--- src/rtl/hazard_ctrl_pkg.sv ---
// hazard_ctrl_pkg: stage/forward codes, default MDU latencies and the tracker entry shared by hazard_ctrl and hazard_mdu_timer
package hazard_ctrl_pkg;
  typedef enum logic [1:0] {ST_DECODE = 2'd0, ST_EXECUTE = 2'd1, ST_MEM = 2'd2, ST_MAX = 2'd3} stage_e;
  typedef enum logic [1:0] {FWD_NONE = 2'd0, FWD_E = 2'd1, FWD_M = 2'd2, FWD_W = 2'd3} fwd_e;
  localparam int DEF_MULT_CYCLES = 5;
  localparam int DEF_DIV_CYCLES  = 10;
  typedef struct packed {
    logic [4:0] rd0;
    logic [4:0] rd1;
    logic [4:0] wa;
    logic [1:0] ws;
  } entry_t;
  // True when the nearest producer of a (searching E, M, W) cannot deliver by read stage rs.
  function automatic logic blocked(entry_t e, entry_t m, entry_t w, logic [4:0] a, logic [1:0] rs);
    entry_t [3:1] t;
    logic b;
    t = {w, m, e};
    b = 1'b0;
    for (int i = 3; i >= 1; i--)
      if (t[i].wa == a && a != '0) b = rs != ST_MAX && int'(t[i].ws) >= i + int'(rs);
    return b;
  endfunction
  // Nearest producer of a among stages lo..3; forward codes equal stage indices, so the code is the stage number.
  function automatic logic [1:0] fwd_src(entry_t e, entry_t m, entry_t w, logic [4:0] a, int lo);
    entry_t [3:1] t;
    logic [1:0] s;
    t = {w, m, e};
    s = FWD_NONE;
    for (int i = 3; i >= 1; i--)
      if (i >= lo && t[i].wa == a && a != '0) s = int'(t[i].ws) < i ? 2'(i) : FWD_NONE;
    return s;
  endfunction
endpackage

--- src/rtl/hazard_mdu_timer.sv ---
// hazard_mdu_timer: MDU busy counter; load/is_div start a multiply or divide latency, busy while nonzero (clk, rst_n async low)
module hazard_mdu_timer
  import hazard_ctrl_pkg::*;
#(
  parameter int MULT_CYCLES = DEF_MULT_CYCLES,
  parameter int DIV_CYCLES  = DEF_DIV_CYCLES
) (
  input  logic clk,
  input  logic rst_n,
  input  logic load,
  input  logic is_div,
  output logic busy
);
  localparam int MAXC = DIV_CYCLES > MULT_CYCLES ? DIV_CYCLES : MULT_CYCLES;
  localparam int CW = $clog2(MAXC + 1);
  logic [CW-1:0] cnt;
  always_ff @(posedge clk or negedge rst_n)
    if (!rst_n) cnt <= '0;
    else cnt <= load ? (is_div ? CW'(DIV_CYCLES) : CW'(MULT_CYCLES)) : cnt - CW'(cnt != '0);
  assign busy = cnt != '0;
endmodule

--- src/rtl/hazard_ctrl.sv ---
// hazard_ctrl: pipeline stall/forward control from an E/M/W tracker of decoded read/write intents.
// Ports: clk, rst_n (async low); d_read_addr0/1, d_read_stage0/1, d_write_addr, d_write_stage from decode;
// stall, fwd_d0/1 (decode readers), fwd_e0/1 (execute readers), fwd_m1 (store data).
// Macro HAZARD_MDU_EN adds d_mdu_start, d_mdu_is_div, d_mdu_use and mdu_busy for multiply/divide interlock.
module hazard_ctrl
  import hazard_ctrl_pkg::*;
#(
  parameter int MULT_CYCLES = DEF_MULT_CYCLES,
  parameter int DIV_CYCLES  = DEF_DIV_CYCLES
) (
  input  logic       clk,
  input  logic       rst_n,
`ifdef HAZARD_MDU_EN
  input  logic       d_mdu_start,
  input  logic       d_mdu_is_div,
  input  logic       d_mdu_use,
  output logic       mdu_busy,
`endif
  input  logic [4:0] d_read_addr0,
  input  logic [4:0] d_read_addr1,
  input  logic [1:0] d_read_stage0,
  input  logic [1:0] d_read_stage1,
  input  logic [4:0] d_write_addr,
  input  logic [1:0] d_write_stage,
  output logic       stall,
  output logic [1:0] fwd_d0,
  output logic [1:0] fwd_d1,
  output logic [1:0] fwd_e0,
  output logic [1:0] fwd_e1,
  output logic [1:0] fwd_m1
);
  entry_t e, m, w;
  logic mdu_stall;
  if (MULT_CYCLES < 1 || DIV_CYCLES < 1) begin : g_bad_latency
    $error("hazard_ctrl: MDU latencies must be at least 1");
  end
`ifdef HAZARD_MDU_EN
  hazard_mdu_timer #(.MULT_CYCLES(MULT_CYCLES), .DIV_CYCLES(DIV_CYCLES)) u_mdu (
    .clk   (clk),
    .rst_n (rst_n),
    .load  (d_mdu_start & ~stall),
    .is_div(d_mdu_is_div),
    .busy  (mdu_busy)
  );
  assign mdu_stall = d_mdu_use & mdu_busy;
`else
  assign mdu_stall = 1'b0;
`endif
  assign stall = blocked(e, m, w, d_read_addr0, d_read_stage0)
               | blocked(e, m, w, d_read_addr1, d_read_stage1) | mdu_stall;
  assign fwd_d0 = fwd_src(e, m, w, d_read_addr0, 1);
  assign fwd_d1 = fwd_src(e, m, w, d_read_addr1, 1);
  assign fwd_e0 = fwd_src(e, m, w, e.rd0, 2);
  assign fwd_e1 = fwd_src(e, m, w, e.rd1, 2);
  assign fwd_m1 = fwd_src(e, m, w, m.rd1, 3);
  always_ff @(posedge clk or negedge rst_n)
    if (!rst_n) begin
      e <= '0;
      m <= '0;
      w <= '0;
    end else begin
      w <= m;
      m <= e;
      e <= stall ? '0 : {d_read_addr0, d_read_addr1, d_write_addr, d_write_stage};
    end
endmodule

--- config.mk ---
export PLATFORM = asap7
export DESIGN_NAME = hazard_ctrl
export DESIGN_NICKNAME = d
export VERILOG_FILES = /design/src/rtl/hazard_ctrl_pkg.sv /design/src/rtl/hazard_mdu_timer.sv /design/src/rtl/hazard_ctrl.sv
export SDC_FILE = /design/constraint.sdc
export NUM_CORES = 1
export LEC_CHECK = 0
export CAP_MARGIN = 20
export CORE_MARGIN = 2
export CORE_UTILIZATION = 50
export CORNER = TC
export CTS_CLUSTER_SIZE = 30
export DETAILED_ROUTE_END_ITERATION = 8
export DONT_BUFFER_PORTS = 1
export HOLD_SLACK_MARGIN = 10.0
export PLACE_DENSITY = 0.72
export RECOVER_POWER = 100
export SETUP_SLACK_MARGIN = 5.0
export SYNTH_ARGS = -nofsm -noshare
export SYNTH_HDL_FRONTEND = slang
export SYNTH_SLANG_ARGS = --single-unit
--- constraint.sdc ---
# times in ps, capacitances in fF
create_clock -name clk -period 300 [get_ports clk]
set_clock_uncertainty 10 [all_clocks]
set_input_delay 0 -clock clk [delete_from_list [all_inputs] [get_ports clk]]
set_output_delay 0 -clock clk [all_outputs]
set_load 2 [all_outputs]
; ---- Word-level counts from Yosys, hierarchy flattened
; Index checks and enable logic that the tools add are counted.
[totals]
reg_bits = 36
latch_bits = 0
ramBits = 0
rom_bits = 0
input_bits = 23
out_inout_bits = 11
memories = 0
[op_classes]
n_addsub = 6
n_mul = 0
div = 0
magnitude_cmp = 9
n_eq_ne = 13
n_shift = 0
mux = 21
bitwise_logic = 1
n_reduce_logical = 22
[ops]
columns = op, n
row1 = 5-bit == test, 11
row2 = 2-bit 2-to-1 mux, 13
row3 = 5-bit nonzero test, 5
row4 = 2-bit by 3-bit greater-or-equal comparator with 1-bit output, 6
row5 = 1-bit logical AND, 17
row6 = 17-bit 2-to-1 mux, 1
row7 = "2-bit by 2-bit adder with 3-bit output, first input constant", 4
row8 = 1-bit 2-to-1 mux, 7
row9 = "1-bit by 2-bit adder with 3-bit output, first input constant", 2
row10 = "2-bit less-than comparator, second input constant", 2
row11 = "2-bit != test, second input constant", 2
row12 = "2-bit by 1-bit less-than comparator with 1-bit output, second input constant", 1
row13 = 1-bit bitwise OR, 1

; ---- Longest topological paths before layout
; Gate-level depths: netlist of the first run.
[logic_depth]
depth_word = 8
mapped_depth = 8

; ---- Least setup slack after synthesis of the first run
; No wires, ideal clock.
[synth_path]
path_type = reg2reg
from = register m[3] in the netlist's numbering
to = register e[10] in the netlist's numbering
arrival_time_ps = 277.7
required_ps = 270.3
setup_slack_ps = -7.4
path_stages_with_launch = 7
path_buffers = 1
synth_period_minus_slack_ps = 307.4
cell_sequence = DFFASRHQNx1 -> XOR2x2 -> AND5x2 -> AO22x2 -> OA31x2 -> BUFx6f -> AND3x2
[synth_between]
elab_chain_cells = 6
[synth_rtl]
columns = item, line_no
row1 = from (decl), hazard_ctrl.sv:32  ; entry_t e, m, w;
row2 = from (signal assigned), hazard_ctrl.sv:59  ; m <= '0;
row3 = from (signal assigned), hazard_ctrl.sv:63  ; m <= e;
row4 = 5-bit == test, hazard_ctrl_pkg.sv:20  ; if (t[i].wa == a && a != '0) b = rs != ST_MAX && int'(t[i].ws) >= i + int'(rs);
row5 = 1-bit logical AND, hazard_ctrl_pkg.sv:20
row6 = 1-bit 2-to-1 mux (2 in series), hazard_ctrl_pkg.sv:20
row7 = 1-bit bitwise OR *, hazard_ctrl.sv:50  ; | blocked(e, m, w, d_read_addr1, d_read_stage1) | mdu_stall;
row8 = 17-bit 2-to-1 mux *, hazard_ctrl.sv:64  ; e <= stall ? '0 : {d_read_addr0, d_read_addr1, d_write_addr, d_write_stage};
row9 = to (signal assigned), hazard_ctrl.sv:64
row10 = to (decl), hazard_ctrl.sv:32
; Mark *: on every way between the ends. The rest lies on a longest branch, timed or not.

; ---- Worst setup path in the final report of the first run
[layout_path]
from = register m[3] in the netlist's numbering
to = output fwd_e0[1]
[layout_between]
elab_chain_cells = 3
[layout_rtl]
columns = item, line_no
row1 = 5-bit == test, hazard_ctrl_pkg.sv:30  ; if (i >= lo && t[i].wa == a && a != '0) s = int'(t[i].ws) < i ? 2'(i) : FWD_NONE;
row2 = 1-bit logical AND, hazard_ctrl_pkg.sv:30
row3 = 2-bit 2-to-1 mux, hazard_ctrl_pkg.sv:30
row4 = to (decl), hazard_ctrl.sv:28  ; output logic [1:0] fwd_e0,
; Every way passes these cells.

==> metrics.md, run 1 <==
| Metric | Value |
|---|---|
| Clk Latency, worst-skew pair | 55 ps |
| Pin count of the biggest net entering global routing | 37 |
| Port Buf Inserts | 0 |
| GRT Util Overall | 6.823% |
| Final WL | 839 µm |
| Fill cells | 289 |
| RSZ-0062 raised after global routing | yes |
| Hold Startpoint | d_read_addr1[0] |
| Core area | 63.42 µm² |
| Max-slew violation count | 0 |
| Total power draw | 379.7 µW |
| Total clock sinks | 36 |
| CTS tree | built |
| Die width | 12.16 µm |
| Layout net count | 396 |
| Arrival @ worst endpoint | 315 ps |
| WL M2 | 286 µm |
| Pleak | 36.01 nW |
| M4 wire length | 96 µm |
| Clock slew at reported path FFs | 36 ps |
| Seq/Total Area, Yosys | 41.02% |
| Status | finished with violations |
| Vias | 2650 |
| Path type of the worst min-delay path | primary input to flip-flop |
| Worst reg2reg path endpoint | e[4] |
| Distinct cells, synth | 28 |
| Syn Std Cell Area | 33.27 µm² |
| FF+latch count, synth | 36 |
| Die H | 12.16 µm |
| Slew HR | ~53% |
| Maxcap violations | 0 |
| H-Tree Level Count | 2 |
| # diodes | 0 |
| Worst Hold Depth | 6 |
| Setup violators final | 24 |
| Violation count after the first detailed-route iteration | 66 |
| Non-Filler Instances | 431 |
| Period utilization | 108.3% |
| Syn avg cell area | between 0.15 and 0.2 µm² |
| GPL Wtd Cong | 0.5548 |
| Syn. warnings | 1 |
| Worst EP required | 290 ps |
| Syn Inst Count | 212 |
| Crit-path max FO | 3 |
| Area of the die | 147.8 µm² |
| Vias in the first global route | 2542 |
| Failing checks | setup timing |
| Hold endpoint | e[7] |
| Slew @ Worst Pin | 151.7 ps |
| Reg-to-reg startpoint | m[3] |
| Area growth from synthesis to layout | 42.33% |
| R2R depth | 8 |
| Vias per cell | roughly 6 |
| M3 routed WL | 425 µm |
| I/O pin total | 34 |
| CP Launch Type | flip-flop |
| Inst Count DP | 319 |
| Max clock buf depth | 2 |
| Worst vdd ir | 0.002476 V |
| Setup ws final | -24.86 ps |
| Pre-CTS WS | roughly 0.97 ps |
| CTS root buf | BUFx2 |
| Share of cells above drive strength 1 | 58.98% |
| Number of buffers created by CTS | 5 |
| Post-DP HPWL | between 500 and 600 µm |
| # rows | 29 |
| WL/cell | 1.947 µm |
| Max frequency | just over 3000 MHz |
| Crit path time final | 324.9 ps |
| Grt ovf | 0 |
| CP endpoint kind | output port |
| Critical path class | flip-flop to output port |
| Worst reg2reg setup slack | -21 ps |
| First-pass GRT wire length | around 1300 µm |
| First drt pass iteration count | 4 |
| Drt drc | 0 |
| Initial core utilization | a little over half |
| Final Hold Fails | 0 |
| ANT nets after route | 0 |
| PD cells | approximately 8000 mW/mm² |
[registers in the layout (all words and copies together), names as in the netlist]
register and cells:
m 12, e 17, w 7
[cell families after synthesis]
family,synth area share (%)
other,0.1315
AND/OR/NAND/NOR,21.47
flip-flops,41.02
XOR/XNOR,25.07
buffers and inverters,5.872
AO/OA/AOI/OAI,5.653
adder cells (fa/ha/maj),0.7888
[synth_stat cells (all sizes together)]
master | number | share of area (%)
OR2 | 2 | 0.53
AND2 | 3 | 0.79
XNOR2 | 14 | 6.7
DFFASRHQN | 36 | 41
NAND2 | 7 | 1.8
TIEHI | 1 | 0.13
OR5 | 2 | 0.70
OR4 | 2 | 0.61
NOR2 | 4 | 1.1
AO22 | 2 | 0.88
OA31 | 1 | 0.66
NAND3 | 3 | 1.4
XOR2 | 38 | 18
AND4 | 9 | 2.8
AND5 | 6 | 2.6
AOI22 | 2 | 0.88
AOI21 | 1 | 0.35
OR3 | 3 | 0.79
INV | 28 | 3.7
MAJ | 2 | 0.79
NOR3 | 1 | 0.48
AND3 | 28 | 7.8
AO21 | 4 | 1.1
OA21 | 6 | 1.8
BUF | 7 | 2.2
[worst max path at each step]
stage	from	endpoint	cells past startpoint
CTS	m[3]	fwd_e0[1]	7
global placement	m[2]	e[12]	5
detailed placement	m[2]	e[15]	5
floorplan	m[2]	e[10]	6
finish	m[3]	fwd_e0[1]	7
global route	m[3]	fwd_e0[1]	7
[worst max-delay path, stage by stage (launching register included)]
cell,delay [ps]
DFFASRHQNx1,67
BUFx3,27
BUFx6f,18
XOR2x2,25
OR4x1,36
OR3x1,33
AND4x2,24
AO21x1,29
[placed cells by master (no fill, tap or decap), types with 3 or more instances in the layout]
cell and instances:
INVx1 27, BUFx6f 4, AND5x1 4, BUFx3 26, NAND3x1 3, XNOR2x2 14, DFFASRHQNx1 36, OR3x1 3
AO21x1 4, AND3x1 16, TIEHIx1 36, AND3x2 11, BUFx2 98, NAND2x1 5, OA21x2 6, XOR2x2 38
AND2x2 3, NOR2x1 4, BUFx12f 3, AND4x1 7
[layer usage]
layer  track usage [%]  up-vias  share of wire [%]
M4               3.123       32                 11
M2               13.41     1474                 34
M7                   0        -                  0
M1                   -      988                  -
M5               2.055        0                3.7
M3               14.52      156                 51
M6                   0        0                  0
[layout make-up]
type	instances	area, µm²	share of cell area [%]
inverter	28	1.239	2.617
multi-input combinational	140	18.06	38.15
tie	36	1.575	3.325
tap	58	1.691	3.571
timing repair buffer	126	10.42	22.01
sequential	36	13.65	28.82
clock buffer	7	0.7144	1.509
[report_power, final]
group | total, mW | internal [mW] | switching, mW
clock network | 0.0842 | 0.0392 | 0.0450
logic | 0.150 | 0.0945 | 0.0555
registers | 0.146 | 0.129 | 0.0162
[what timing repair did]
action,4_1_cts,5_1_grt
hold buffers,91,0
cloned,0,1
pin swaps,20,19
setup endpoints to repair,24,25
gates resized for setup,11,9
setup buffers,13,2
endpoints found under the hold margin,53,0
[per-stage QoR]
step	hold WS [ps]	area, µm²	utilization [%]	setup TNS, ps
after floorplan	-31.16	34.80	-	-25.13
after global placement	-29.66	37.60	59.29	0
after detailed placement	-29.80	37.60	59.29	0
after CTS	12.52	46.48	73.29	-87.90
after global routing	13.08	47.36	74.67	-557.0
final	15.56	47.36	74.67	-390.9
Note: power is estimated with default switching activity, not from simulation.
==> run 2, diff against run 1 <==
CORE_UTILIZATION = 35   (was 50)
PLACE_DENSITY = 0.55   (was 0.72)
SKIP_LAST_GASP = 1   (was default)
==> run 2 against run 1 <==
Combinational power is 5% lower. Die area rose by 28%. Total power is 3.1% lower. The run still ends with setup timing unresolved. Clock power decreased by 4.5%. Hold slack got worse by 5.5 ps. Maximum frequency increased by 2.4%. Via count fell by 4.0%. Global-route usage is 1.5 points lower. Critical path depth is 1 lower. Critical path type unchanged.
==> metrics.md, run 2 (same netlist as run 1, synthesis figures left out) <==
| Metric | Value |
|---|---|
| Layout net count | 391 |
| Worst EP required | about 290 ps |
| Worst reg2reg setup slack | -15 ps |
| Max reg flops | 17 |
| Setup tns final | -243.6 ps |
| # diodes | 0 |
| Int Power | roughly 250 µW |
| Largest regs | e x17, m x12, w x7 |
| Total power draw | 367.9 µW |
| CP Launch Type | flip-flop |
| Grt ovf | 0 |
| Final WL | 820 µm |
| I/O pin total | 34 |
| Placed cell area | 37.66 µm² |
| Core area | 91.34 µm² |
| Path type of the worst min-delay path | primary input to async pin |
| WL/cell | 1.872 µm |
| GRT Util Overall | under 10% |
| Slew @ Worst Pin | 153.5 ps |
| Beginning of the critical path | m[5] |
| Arrival @ worst endpoint | 307 ps |
| Crit-path max FO | 3 |
| RSZ-0062 raised after global routing | yes |
| Hold WS | 10.05 ps |
| Initial core utilization | 36.42% |
| GRT M4 Usage | 2.657% |
| Clock slew at reported path FFs | 33 ps |
| Combinational share of power | between 30% and 40% |
| Final core occ | 51.01% |
| Sequential power share | between 30% and 40% |
| Worst reg2reg path endpoint | e[2] |
| Clk Latency, worst-skew pair | around 53 ps |
| PD cells | 7895 mW/mm² |
| Worst path bufs/invs | 1 |
| Setup ws final | -17.32 ps |
| CTS tree | built |
| Port Buf Inserts | 0 |
| ANT nets after route | 0 |
| CP top delay family | simple AND/OR/NAND/NOR gates |
| Max frequency | 3151 MHz |
| First drt pass iteration count | 4 |
| CP max stage cell | DFFASRHQNx1 |
| Finished Cell Area | 46.60 µm² |
| GRT busiest layer | M3 |
| Slew HR | 52.04% |
| Vias in the first global route | 2520 |
| Worst vdd ir | 0.002327 V |
| Net Sw Power | approximately 110 µW |
| Drt drc | 0 |
| # rows | 35 |
| Critical path class | flip-flop to output port |
| Failing checks | setup timing |
| Max-slew violation count | 0 |
| Crit path time final | 317.3 ps |
| Most common cell after layout, fill and taps aside | BUFx2 |
| Clk pwr share | 21.9% |
| Switching Fraction | 31.17% |
| R2R depth | 7 |
| Violation count after the first detailed-route iteration | 65 |
| Die H | 13.75 µm |
| Pleak | between 30 and 40 nW |
| GPL Wtd Cong | 0.5619 |
| Most frequent cells in the layout | BUFx2 (102), XOR2x2 (38), DFFASRHQNx1 (36), TIEHIx1 (36), INVx1 (27) |
| Crit path cell chain | BUFx3 > XOR2x2 > OR4x1 > OR3x1 > AND4x2 > AO21x1 |
| Crit path depth | 6 |
| Post-DP HPWL | ~540 µm |
| Area of the die | 189.0 µm² |
| Share of cells above drive strength 1 | 58.70% |
| Maxcap violations | 0 |
| Period utilization | 105.8% |
| Die width | approximately 14 µm |
| Vias | 2545 |
| Setup violators final | 24 |
| Max clock buf depth | 2 |
| CP endpoint kind | output port |
| H-Tree Level Count | 2 |
| Pin count of the biggest net entering global routing | 37 |
| Crit path to | fwd_e0[1] |
| Status | finished with violations |
| Total clock sinks | 36 |
| Area growth from synthesis to layout | 40.05% |
| Reg-to-reg startpoint | m[4] |
| First-pass GRT wire length | 1289 µm |
| Final Hold Fails | 0 |
| CTS root buf | BUFx2 |
| Number of buffers created by CTS | 5 |
| Slowest stage delay, CP | 76 ps |
| Top reg by flops | e |
| M3 Resource Use GR | 11.08% |
| GR Util M2 | about a tenth |
| Vias per cell | between 5 and 6 |
[run 2: cell types whose count changed in the layout (fill, tap and decap cells not counted)]
cell / before / now
BUFx3: 26 / 21
BUFx2: 98 / 102
BUFx12f: 3 / 0
AO21x1: 4 / 2
AO21x2: 0 / 2
BUFx8: 2 / 0
BUFx10: 0 / 1
NAND2x1: 5 / 6
NAND2x2: 2 / 1
[run 2: worst min-delay path by stage]
stage / to / slack (ps) / cells past startpoint
after floorplan: e[0] / -31 / 0
after global placement: m[1] / -30 / 0
after detailed placement: m[1] / -30 / 0
after CTS: e[13] / 11 / 4
after global routing: e[13] / 10 / 4
final: m[0] / 10 / 4
[run 2: cell type report]
class	count	area, µm²
Tap cell	70	2.041
Timing Repair Buffer	121	9.419
Sequential cell	36	13.65
Fill cell	465	44.75
Tie cell	36	1.575
Inverter	28	1.239
Clock buffer	7	0.6415
Multi-Input combinational cell	140	18.04
[run 2: routing by layer]
layer / wire length, µm / share of wire, % / vias up
M7: 0 / 0 / -
M6: 0 / 0 / 0
M1: - / - / 978
M3: 398 / 49 / 120
M5: 40 / 4.9 / 0
M2: 304 / 37 / 1408
M4: 77 / 9.4 / 39
[run 2: repair_timing]
action                                 in CTS  in global routing
cloned                                      2                  0
endpoints found under the hold margin      53                  1
setup buffers                               9                  1
pin swaps                                  28                  8
resized for setup                           9                  2
setup endpoints to repair                  25                 25
hold buffers                               91                  1
[run 2: power groups by stage]
stage	Sequential (mW)	Clock, mW	Combinational (mW)
floorplan	0.147	0	0.0966
CTS	0.145	0.0810	0.142
detailed placement	0.149	0	0.111
global route	0.146	0.0861	0.149
finish	0.144	0.0804	0.143
global placement	0.148	0	0.111
[run 2: worst reg2reg max path: stages, from the launching register on]
cell	delay, ps
DFFASRHQNx1	67
BUFx3	26
XOR2x2	33
AND5x2	41
AO22x2	24
OA31x2	40
BUFx3	31
AND3x1	27
[run 2: metrics by stage]
stage / std cells / setup slack [ps]
final: 438 / -17.32
after global routing: 438 / -30.34
after CTS: 436 / -19.40
after detailed placement: 327 / 1.242
after global placement: 327 / 3.874
after floorplan: 247 / -2.792
==> run 3, diff against run 2 <==
RECOVER_POWER = 50   (was 100)
SKIP_LAST_GASP = default   (was 1)
==> run 3 against run 2 <==
Critical endpoint unchanged. Global-route usage unchanged. The run still ends with setup timing unresolved. Count of clock-buffer cells in the layout unchanged. Largest cell class unchanged. Via count is essentially flat. Sequential cell count unchanged.
==> metrics.md, run 3 (same netlist as run 1, synthesis figures left out) <==
| Metric | Value |
|---|---|
| Largest regs | e x17, m x12, w x7 |
| Combinational share of power | 39.0% |
| Most common cell after layout, fill and taps aside | BUFx2 |
| H-Tree Level Count | 2 |
| GRT Util Overall | 5.369% |
| First-pass GRT wire length | 1289 µm |
| Violation count after the first detailed-route iteration | 65 |
| WL/cell | roughly 1.9 µm |
| Arrival @ worst endpoint | 307 ps |
| Switching Fraction | 31.14% |
| Vias per cell | 5.808 |
| Period utilization | 105.8% |
| Net Sw Power | 114.7 µW |
| CTS root buf | BUFx2 |
| Slowest stage delay, CP | between 70 and 80 ps |
| Post-DP HPWL | 544.4 µm |
| Final Hold Fails | 0 |
| Pleak | 33.70 nW |
| Port Buf Inserts | 0 |
| I/O pin total | 34 |
| Maxcap violations | 0 |
| Inst Count DP | 327 |
| Core area | 91.34 µm² |
| Clk pwr share | 21.8% |
| Most frequent cells in the layout | BUFx2 (99), XOR2x2 (38), DFFASRHQNx1 (36), TIEHIx1 (36), INVx1 (27) |
| Crit path cell chain | BUFx3 > XOR2x2 > OR4x1 > OR3x1 > AND4x2 > AO21x1 |
| # rows | 35 |
| CP Launch Type | flip-flop |
| Setup ws final | -17.32 ps |
| Fill cells | 463 |
| Grt ovf | 0 |
| Non-Filler Instances | 438 |
| Drt drc | 0 |
| Critical path class | flip-flop to output port |
| GPL Wtd Cong | 0.5619 |
| Area growth from synthesis to layout | 40.18% |
| Worst vdd ir | 0.002328 V |
| PD cells | ~7900 mW/mm² |
| Layout net count | roughly 390 |
| Final WL | 820 µm |
| Failing checks | setup timing |
| Top reg by flops | e |
| Die H | 13.75 µm |
| CP max stage cell | DFFASRHQNx1 |
| ANT nets after route | 0 |
| # diodes | 0 |
| Share of cells above drive strength 1 | 58.70% |
| Clock slew at reported path FFs | roughly 33 ps |
| Pin count of the biggest net entering global routing | 37 |
| Number of buffers created by CTS | 5 |
| Path type of the worst min-delay path | primary input to async pin |
| CP endpoint kind | output port |
| Die width | 13.75 µm |
| Initial core utilization | 36.42% |
| Vias | approximately 2500 |
| Slew @ Worst Pin | roughly 150 ps |
| Setup violators final | 24 |
| Total power draw | 368.4 µW |
| RSZ-0062 raised after global routing | yes |
| Int Power | 253.7 µW |
| Status | finished with violations |
| Sequential power share | 39.1% |
| Slew HR | around 52% |
| Total clock sinks | 36 |
| Hold WS | 10.05 ps |
| Max frequency | 3151 MHz |
| Max-slew violation count | 0 |
| Vias in the first global route | 2520 |
| First drt pass iteration count | 4 |
| CTS tree | built |
| Crit-path max FO | 3 |
| Worst EP required | ~290 ps |
| Max reg flops | 17 |
| Clk Latency, worst-skew pair | 53 ps |
| Area of the die | 189.0 µm² |
| Max clock buf depth | 2 |
| Crit path time final | 317.3 ps |
-- run 3: final cells by class --
type | instances | area [µm²] | share of cell area, %
tap | 70 | 2.041 | 4.376
tie | 36 | 1.575 | 3.376
inverter | 28 | 1.239 | 2.657
multi-input combinational | 140 | 18.04 | 38.67
clock buffer | 7 | 0.6415 | 1.375
timing repair buffer | 121 | 9.462 | 20.29
sequential | 36 | 13.65 | 29.26
-- run 3: what timing repair did --
item	CTS	global route
pin swaps	28	8
endpoints found under the setup margin	25	25
gates cloned	2	0
setup buffers	9	1
resized for setup	9	2
endpoints found under the hold margin	53	1
hold buffers	91	1
-- run 3: worst paths after layout --
| check | cells past startpoint | start | to | slack (ps) |
|---|---|---|---|---|
| setup reg to reg | 7 | m[4] | e[2] | -15 |
| setup / recovery | 6 | m[5] | fwd_e0[1] | -17 |
| hold reg to reg | 1 | m[0] | w[0] | 44 |
| min in group clk | 4 | d_read_addr1[4] | e[13] | 11 |
| max in group asynchronous | 4 | rst_n | m[9] | 237 |
| hold / removal | 4 | rst_n | m[0] | 10 |
-- run 3: metrics by stage --
stage                     setup TNS, ps  utilization, %  setup WS, ps  cell area [µm²]
after floorplan                  -25.13               -        -2.792            34.80
after global placement                0           41.23         3.874            37.66
after detailed placement              0           41.23         1.242            37.66
after CTS                        -284.4           50.85        -19.40            46.45
after global routing             -468.3           51.06        -30.34            46.64
final                            -243.8           51.06        -17.32            46.64
-- run 3: power by group through the flow --
stage / logic, mW / registers (mW) / clock network [mW]
after global placement: 0.111 / 0.148 / 0
after CTS: 0.142 / 0.145 / 0.0810
final: 0.144 / 0.144 / 0.0804
after detailed placement: 0.111 / 0.149 / 0
after floorplan: 0.0966 / 0.147 / 0
after global routing: 0.150 / 0.146 / 0.0861
-- run 3: worst max-delay path, delay by kind of cell, from the launching register on --
family | cells | cell delay, ps
simple gates | 3 | 91
flops | 1 | 76
compound gates | 1 | 30
buf+inv | 1 | 30
xor+xnor | 1 | 27
-- run 3: metal layers --
layer	GRT usage [%]	up-vias	share of wire, %	wire [µm]
M1	-	978	-	-
M2	10.68	1409	37	305
M3	11.08	118	49	398
M4	2.657	39	9.3	76
M5	1.707	0	4.9	40
M6	0	0	0	0
M7	0	-	0	0
